==> config.mk <==
export PLATFORM = asap7
export DESIGN_NAME = piso_serializer
export DESIGN_NICKNAME = d
export VERILOG_FILES = /design/src/rtl/piso_serializer_pkg.sv /design/src/rtl/piso_serializer_bit_select_mux.sv /design/src/rtl/piso_serializer.sv
export SDC_FILE = /design/constraint.sdc
export NUM_CORES = 1
export LEC_CHECK = 0
export CAP_MARGIN = 20
export CORE_MARGIN = 2
export CORE_UTILIZATION = 59
export CORNER = TC
export DETAILED_ROUTE_END_ITERATION = 7
export DONT_BUFFER_PORTS = 1
export GPL_TIMING_DRIVEN = 0
export PLACE_DENSITY = 0.76
export SYNTH_ARGS = -nofsm -noshare
export SYNTH_HDL_FRONTEND = slang
export SYNTH_SLANG_ARGS = --single-unit
==> constraint.sdc <==
# times in ps, capacitances in fF
create_clock -name clk -period 260 [get_ports clk]
set_input_delay 13 -clock clk [delete_from_list [all_inputs] [get_ports clk]]
set_output_delay 13 -clock clk [all_outputs]
set_load 1 [all_outputs]
==> src/rtl/piso_serializer_pkg.sv <==
`default_nettype none
// ============================================================================
// Module      : piso_serializer_pkg
// Description : Shared types and constants for the PISO serializer slice.
//               state_t   - serializer FSM states (IDLE, SHIFT)
//               SER_WIDTH_DEFAULT - default parallel word width
// Revision    : 1.0 - initial release
// ============================================================================
package piso_serializer_pkg;

    localparam int SER_WIDTH_DEFAULT = 8;

    typedef enum logic [0:0] {
        IDLE  = 1'b0,
        SHIFT = 1'b1
    } state_t;

endpackage : piso_serializer_pkg
`default_nettype wire

==> src/rtl/piso_serializer_bit_select_mux.sv <==
`default_nettype none
// ============================================================================
// Module      : bit_select_mux
// Description : Combinational WIDTH:1 part-select bit mux. The 8-bit build is
//               pin-compatible with the existing 8:1 bit mux.
// Ports       : data    [WIDTH-1:0] in  - word to select from
//               sel     [SEL_W-1:0] in  - bit index
//               bit_out             out - data[sel]
// Revision    : 1.0 - initial release
// ============================================================================
module bit_select_mux
    import piso_serializer_pkg::*;
#(
    parameter int  WIDTH = SER_WIDTH_DEFAULT,
    localparam int SEL_W = $clog2(WIDTH)
) (
    input  logic [WIDTH-1:0] data,
    input  logic [SEL_W-1:0] sel,
    output logic             bit_out
);

    assign bit_out = data[sel];

endmodule : bit_select_mux
`default_nettype wire

==> src/rtl/piso_serializer.sv <==
`default_nettype none
// ============================================================================
// Module      : piso_serializer
// Description : Parallel-in / serial-out stage. Accepts a WIDTH-bit word over
//               a valid/ready handshake and emits it one bit per clock with
//               valid, start and done strobes. Back-to-back frames are
//               accepted on the last bit of the current frame (no bubble).
// Ports       : clk, rst (async, active-high)
//               in_data/in_valid/in_ready - parallel word handshake
//               ser_out/ser_valid         - serial bit stream
//               sel                       - current bit index (debug)
//               frame_start/frame_done    - first/last bit strobes
//               busy                      - frame in progress
// Revision    : 1.0 - initial release
// ============================================================================
module piso_serializer
    import piso_serializer_pkg::*;
#(
    parameter int  WIDTH     = SER_WIDTH_DEFAULT,
    parameter bit  LSB_FIRST = 1'b1,
    localparam int SEL_W     = $clog2(WIDTH)
) (
    input  logic             clk,
    input  logic             rst,
    input  logic [WIDTH-1:0] in_data,
    input  logic             in_valid,
    output logic             in_ready,
    output logic             ser_out,
    output logic             ser_valid,
    output logic [SEL_W-1:0] sel,
    output logic             frame_start,
    output logic             frame_done,
    output logic             busy
);

    localparam logic [SEL_W-1:0] LAST = SEL_W'(WIDTH - 1);

    state_t           state, state_n;
    logic [WIDTH-1:0] data_q, data_n;
    logic [SEL_W-1:0] cnt, cnt_n;
    logic             accept;
    logic             last_bit;
    logic             mux_bit;

    // Decode strictly from registers so the strobes are glitch-free and
    // in_ready never depends combinationally on in_valid.
    assign last_bit    = (cnt == LAST);
    assign in_ready    = (state == IDLE) || ((state == SHIFT) && last_bit);
    assign accept      = in_valid && in_ready;
    assign sel         = LSB_FIRST ? cnt : SEL_W'(LAST - cnt);
    assign busy        = (state == SHIFT);
    assign ser_valid   = busy;
    assign frame_start = busy && (cnt == '0);
    assign frame_done  = busy && last_bit;
    assign ser_out     = busy && mux_bit;

    bit_select_mux #(
        .WIDTH (WIDTH)
    ) u_mux (
        .data    (data_q),
        .sel     (sel),
        .bit_out (mux_bit)
    );

    always_ff @(posedge clk or posedge rst) begin
        if (rst) begin
            state  <= IDLE;
            data_q <= '0;
            cnt    <= '0;
        end else begin
            state  <= state_n;
            data_q <= data_n;
            cnt    <= cnt_n;
        end
    end

    always_comb begin
        state_n = state;
        data_n  = data_q;
        cnt_n   = cnt;
        unique case (state)
            IDLE: begin
                if (accept) begin
                    data_n  = in_data;
                    cnt_n   = '0;
                    state_n = SHIFT;
                end
            end
            SHIFT: begin
                if (!last_bit) begin
                    cnt_n = cnt + 1'b1;
                end else if (accept) begin
                    // Chain straight into the next frame.
                    data_n = in_data;
                    cnt_n  = '0;
                end else begin
                    cnt_n   = '0;
                    state_n = IDLE;
                end
            end
            default: begin
                state_n = IDLE;
                cnt_n   = '0;
            end
        endcase
    end

endmodule : piso_serializer
`default_nettype wire

## Word-level counts from Yosys, hierarchy flattened

Cells that the tools add are included.

| word-level totals | value |
|---|---|
| flip-flop bits (word level) | 12 |
| bits of input ports | 11 |

| cells by class | value |
|---|---|
| add/subtract/negate cells | 1 |
| magnitude comparators | 1 |
| equality and inequality tests | 3 |
| mux-type cells | 11 |
| bitwise operators | 1 |
| reduce and logical (&&, ||, !) cells | 6 |

Operators with widths:

| cell | count |
|---|---|
| 2-to-1 mux 8 bit | 2 |
| one-hot mux 8 bit (2 select lines) | 1 |
| 2-to-1 mux 3 bit | 2 |
| one-hot mux 3 bit (2 select lines) | 1 |
| logical AND 1 bit | 4 |
| less-than comparator 3 x 4 -> 1 bit (second input constant) | 1 |
| adder 3 x 1 -> 3 bit (second input constant) | 1 |
| binary-select mux 1 bit (select 3 bit) | 1 |
| equality test 3 bit (second input constant) | 1 |
| zero test 3 bit | 1 |
| 2-to-1 mux 1 bit | 3 |
| inequality test 2 x 1 -> 1 bit (second input constant) | 1 |
| inequality test 2 bit (second input constant) | 1 |
| one-hot mux 1 bit (2 select lines) | 1 |
| logical OR 1 bit | 1 |
| inverter 1 bit | 1 |

## Depth between registers and ports, before layout

| depth | value |
|---|---|
| word-level depth | 7 |
| depth in mapped cells | 6 |

## Modules after synthesis

A second synthesis with hierarchy kept.

| second synthesis, totals | value |
|---|---|
| cell total of the unflattened synthesis | 82 |
| area, all modules | 10.614 µm² |

Modules (own cells, without submodules):

| module | times used | cells each | area an instance (µm²) |
|---|---|---|---|
| piso_serializer | 1 | 64 | 9.069 |
| bit_select_mux | 1 | 18 | 1.545 |

## Worst setup path after synthesis

Ideal clock, no wire load.

| timing path | value |
|---|---|
| path type | register -> register |
| start | reg cnt[0], in the netlist sel[0] |
| end | reg data_q[4] |
| setup time | 18.8 ps |
| data arrival time | 220.4 ps |
| required time | 241.2 ps |
| path slack | 20.8 ps |
| cell stages (with the launch flop) | 7 |
| period minus slack after synthesis | 239.2 ps |
| path through | DFFASRHQNx1 > OR3x2 > AO21x1 > BUFx6f > BUFx12f > NAND2x1 > OA21x2 |

| between the ends | value |
|---|---|
| cells in the longest elaborated chain, start to end | 7 |

Ends and longest elaborated chain:

| item | line | text |
|---|---|---|
| from (decl) | piso_serializer.sv:40 | `logic [SEL_W-1:0] cnt, cnt_n;` |
| from (signal assigned) | piso_serializer.sv:73 | `cnt <= cnt_n;` |
| equality test 3 bit (*) | piso_serializer.sv:47 | `assign last_bit = (cnt == LAST);` |
| logical AND 1 bit | piso_serializer.sv:48 | `assign in_ready = (state == IDLE) \|\| ((state == SHIFT) && last_bit);` |
| logical OR 1 bit | piso_serializer.sv:48 |  |
| logical AND 1 bit | piso_serializer.sv:49 | `assign accept = in_valid && in_ready;` |
| 2-to-1 mux 8 bit (2 in series) | - |  |
| one-hot mux 8 bit (2 select lines) | - |  |
| to (signal assigned) | piso_serializer.sv:72 | `data_q <= data_n;` |
| to (decl) | piso_serializer.sv:39 | `logic [WIDTH-1:0] data_q, data_n;` |

Mark *: on every way between the ends. The rest lies on a longest branch, timed or not. The select of a mux whose other input is x is not followed.
A chain may end at the register's enable or synchronous reset.

## Worst setup path after layout

| timing path | value |
|---|---|
| start | reg cnt[1], in the netlist sel[1] |
| end | out ser_out |

| between the ends | value |
|---|---|
| cells in the longest elaborated chain, start to end | 3 |

Ends and longest elaborated chain:

| item | line | text |
|---|---|---|
| binary-select mux 1 bit (select 3 bit) | piso_serializer_bit_select_mux.sv:22 | `assign bit_out = data[sel];` |
| 2-to-1 mux 1 bit (implied by the code) | piso_serializer_bit_select_mux.sv:22 |  |
| logical AND 1 bit | piso_serializer.sv:55 | `assign ser_out = busy && mux_bit;` |
| to (decl) | piso_serializer.sv:28 | `output logic ser_out,` |

Every way passes these cells. The select of a mux whose other input is x is not followed.

==> out/qor.txt <==
outcome - finished, final reports clean
critical path type - reg2out
internal power - 0.218 mW
ratio of cells with drive above 1 in the final layout - 43.8%
r2r startpoint - sel[2]
worst min path class - in2reg
Nets - 118
worst hold start - in_valid
endpoint class of the critical path - output pin
Buffers on Ports - 0
utilization after layout - 85.8%
wire per inst - 1.55 µm
worst-path fanout max - 10
Vias - 752
post-route ant nets - 0
f_max - 3.97 GHz
part of the power in combinational logic - 56.1%
Reg power frac - 35.3%
Clk pwr share - 8.6%
synth warn - 1
worst skew pair latency - 41 ps
most used flip-flop cell after synthesis - DFFASRHQNx1
Post-Syn Area per Cell - 0.140 µm²
Max Cap Viol - 0
vias in the first global route - 696
final cycle utilization of the critical path - 97.0%
Chip Width - 8.02 µm
list of most frequent post-synthesis cells - 13 x NAND2x1, 12 x DFFASRHQNx1, 9 x INVx1
sequential share of the synthesized area - 47.6%
ANT cells - 0
Final Skew - 2.29 ps
leakage - 9.07 nW
# rows - 14
cell area power density - 26,500 nW/µm²
Least-Margin Pin Slew - 55.5 ps
Hold Path End - sel[2]
die height - 8.02 µm
Layout area overhead - 33.9%
Total GRT Usage - 4.06%
GP Congestion - 0.514
Fin. Hold Viols - 0
DIE AREA - 64.4 µm²
Seq cells post-synth - 12
Yosys cell types - 19
dominant cells by area after synthesis - DFFASRHQNx1 48%, NAND2x1 12%, OA21x2 8.5%
Vias/cell - 5.65
Synth Instances - 68
Synth top area share - 47.6%
initial core utilization - 64.1%
Final Slew Violations - 0
Worst Path Required - 247 ps
top-count cell post-synth - NAND2x1
register-to-register path setup slack - 13 ps
post-route cell area - 12.8 µm²
Placement Cell Area - 10.8 µm²
1st-iter DRT viols - 28
CORE AREA - 14.9 µm²
DP HPWL - 139 µm
maximum vdd drop - 6.74 mV
TritonCTS Buffers - 3
post-layout min period - 252 ps
Rel. slew slack - 82.7%
Arrival @ worst endpoint - 239 ps
switching power - 0.121 mW
switching share of power - 35.8%
htree depth - 1
FF-to-FF End - data_q[4]
final setup fails - 0
Clock Tree Buf Depth - 2
# IOs - 20
clock-pin slew on the worst setup and hold paths - 21 ps
setup TNS - 0 ps
grt total ovfl - 0
reg2reg path depth - 6
first-pass GRT wire length - 331 µm
DRT Pass-1 Iters - 2
post-synth top area cell - DFFASRHQNx1
startpoint types - flip-flop
RSZ-0062 raised after global routing - no
TritonCTS clock tree - built
clock sinks - 12
async set-reset flop share out of synthesis - 100%
drt drc - 0
Mapped Area - 9.55 µm²
hold path depth - 3
Root Driver - BUFx2
Post-Route WL - 206 µm
largest net degree at the start of global routing - 13
## layout by cell type (no fill, tap or decap), drive strengths merged
cell type / count
DFFASRHQN: 12
INV: 10
AO21: 5
AO32: 1
AND2: 1
AND3: 3
OA21: 8
NOR2: 1
TIEHI: 12
BUF: 30
XOR2: 1
OA211: 4
NAND2: 13
AND4: 1
OR3: 3
## state kept, by name (all words and copies together), names as in the netlist
name    flops
busy        1
data_q      8
sel         3
## final cells by class
cell class,instances,area (µm²)
flip-flops and latches,12,4.55
fillers,67,2.11
well taps,28,0.816
plain buffers,4,0.569
clock buffers,3,0.219
inverters,10,0.452
tie cells,12,0.525
multi-input cells,41,3.95
repair buffers,23,1.71
## logic make-up after synthesis
group	share of synthesized area [%]
AOI/OAI and AO/OA	19.2
xor gates and xnor gates	1.68
buffers and inverters	10.5
DFF	47.6
other	0.458
and+or+nand+nor	20.5
## worst max-delay path, stage by stage, from the launching register on
cell and delay, ps:
DFFASRHQNx1 67, BUFx3 34, NAND2x1 11, OA211x2 35
OR3x1 30, AND3x1 20
## power by group through the flow
stage / Combinational (mW) / Clock, mW / Sequential (mW)
floorplan: 0.144 / 0 / 0.119
global placement: 0.155 / 0 / 0.123
detailed placement: 0.157 / 0 / 0.123
CTS: 0.185 / 0.0287 / 0.119
global route: 0.199 / 0.0316 / 0.121
finish: 0.190 / 0.0292 / 0.120
## layer usage
layer / vias up / wire [µm] / track usage, %
M7: - / 0 / 0
M6: 0 / 0 / 0
M5: 0 / 9 / 1.57
M4: 11 / 28 / 2.35
M3: 59 / 99 / 7.98
M2: 399 / 69 / 7.91
M1: 283 / - / -
## how the worst max path moves through the flow
stage	start	end	slack [ps]	cells after the start
floorplan	sel[0]	data_q[4]	21	6
global placement	sel[0]	data_q[4]	8	6
detailed placement	sel[0]	data_q[4]	7	6
CTS	sel[1]	ser_out	7	5
global route	sel[0]	ser_out	2	4
finish	sel[1]	ser_out	8	5
## repair_timing
action                                 4_1_cts  5_1_grt
hold buffers                                21        0
cloned                                       0        0
endpoints found under the hold margin       22        0
setup endpoints to repair                    1        1
resized for setup                            1        0
setup buffers                                1        1
## per-stage QoR
step	hold WS [ps]	cells	setup slack [ps]	total power, mW
after floorplan	16.6	79	20.8	0.264
after global placement	18.6	107	8.32	0.278
after detailed placement	20.5	107	7.27	0.280
after CTS	4.19	132	6.99	0.334
after global routing	3.00	133	2.14	0.351
final	3.75	133	7.80	0.339
(Power assumes the default switching activity.)
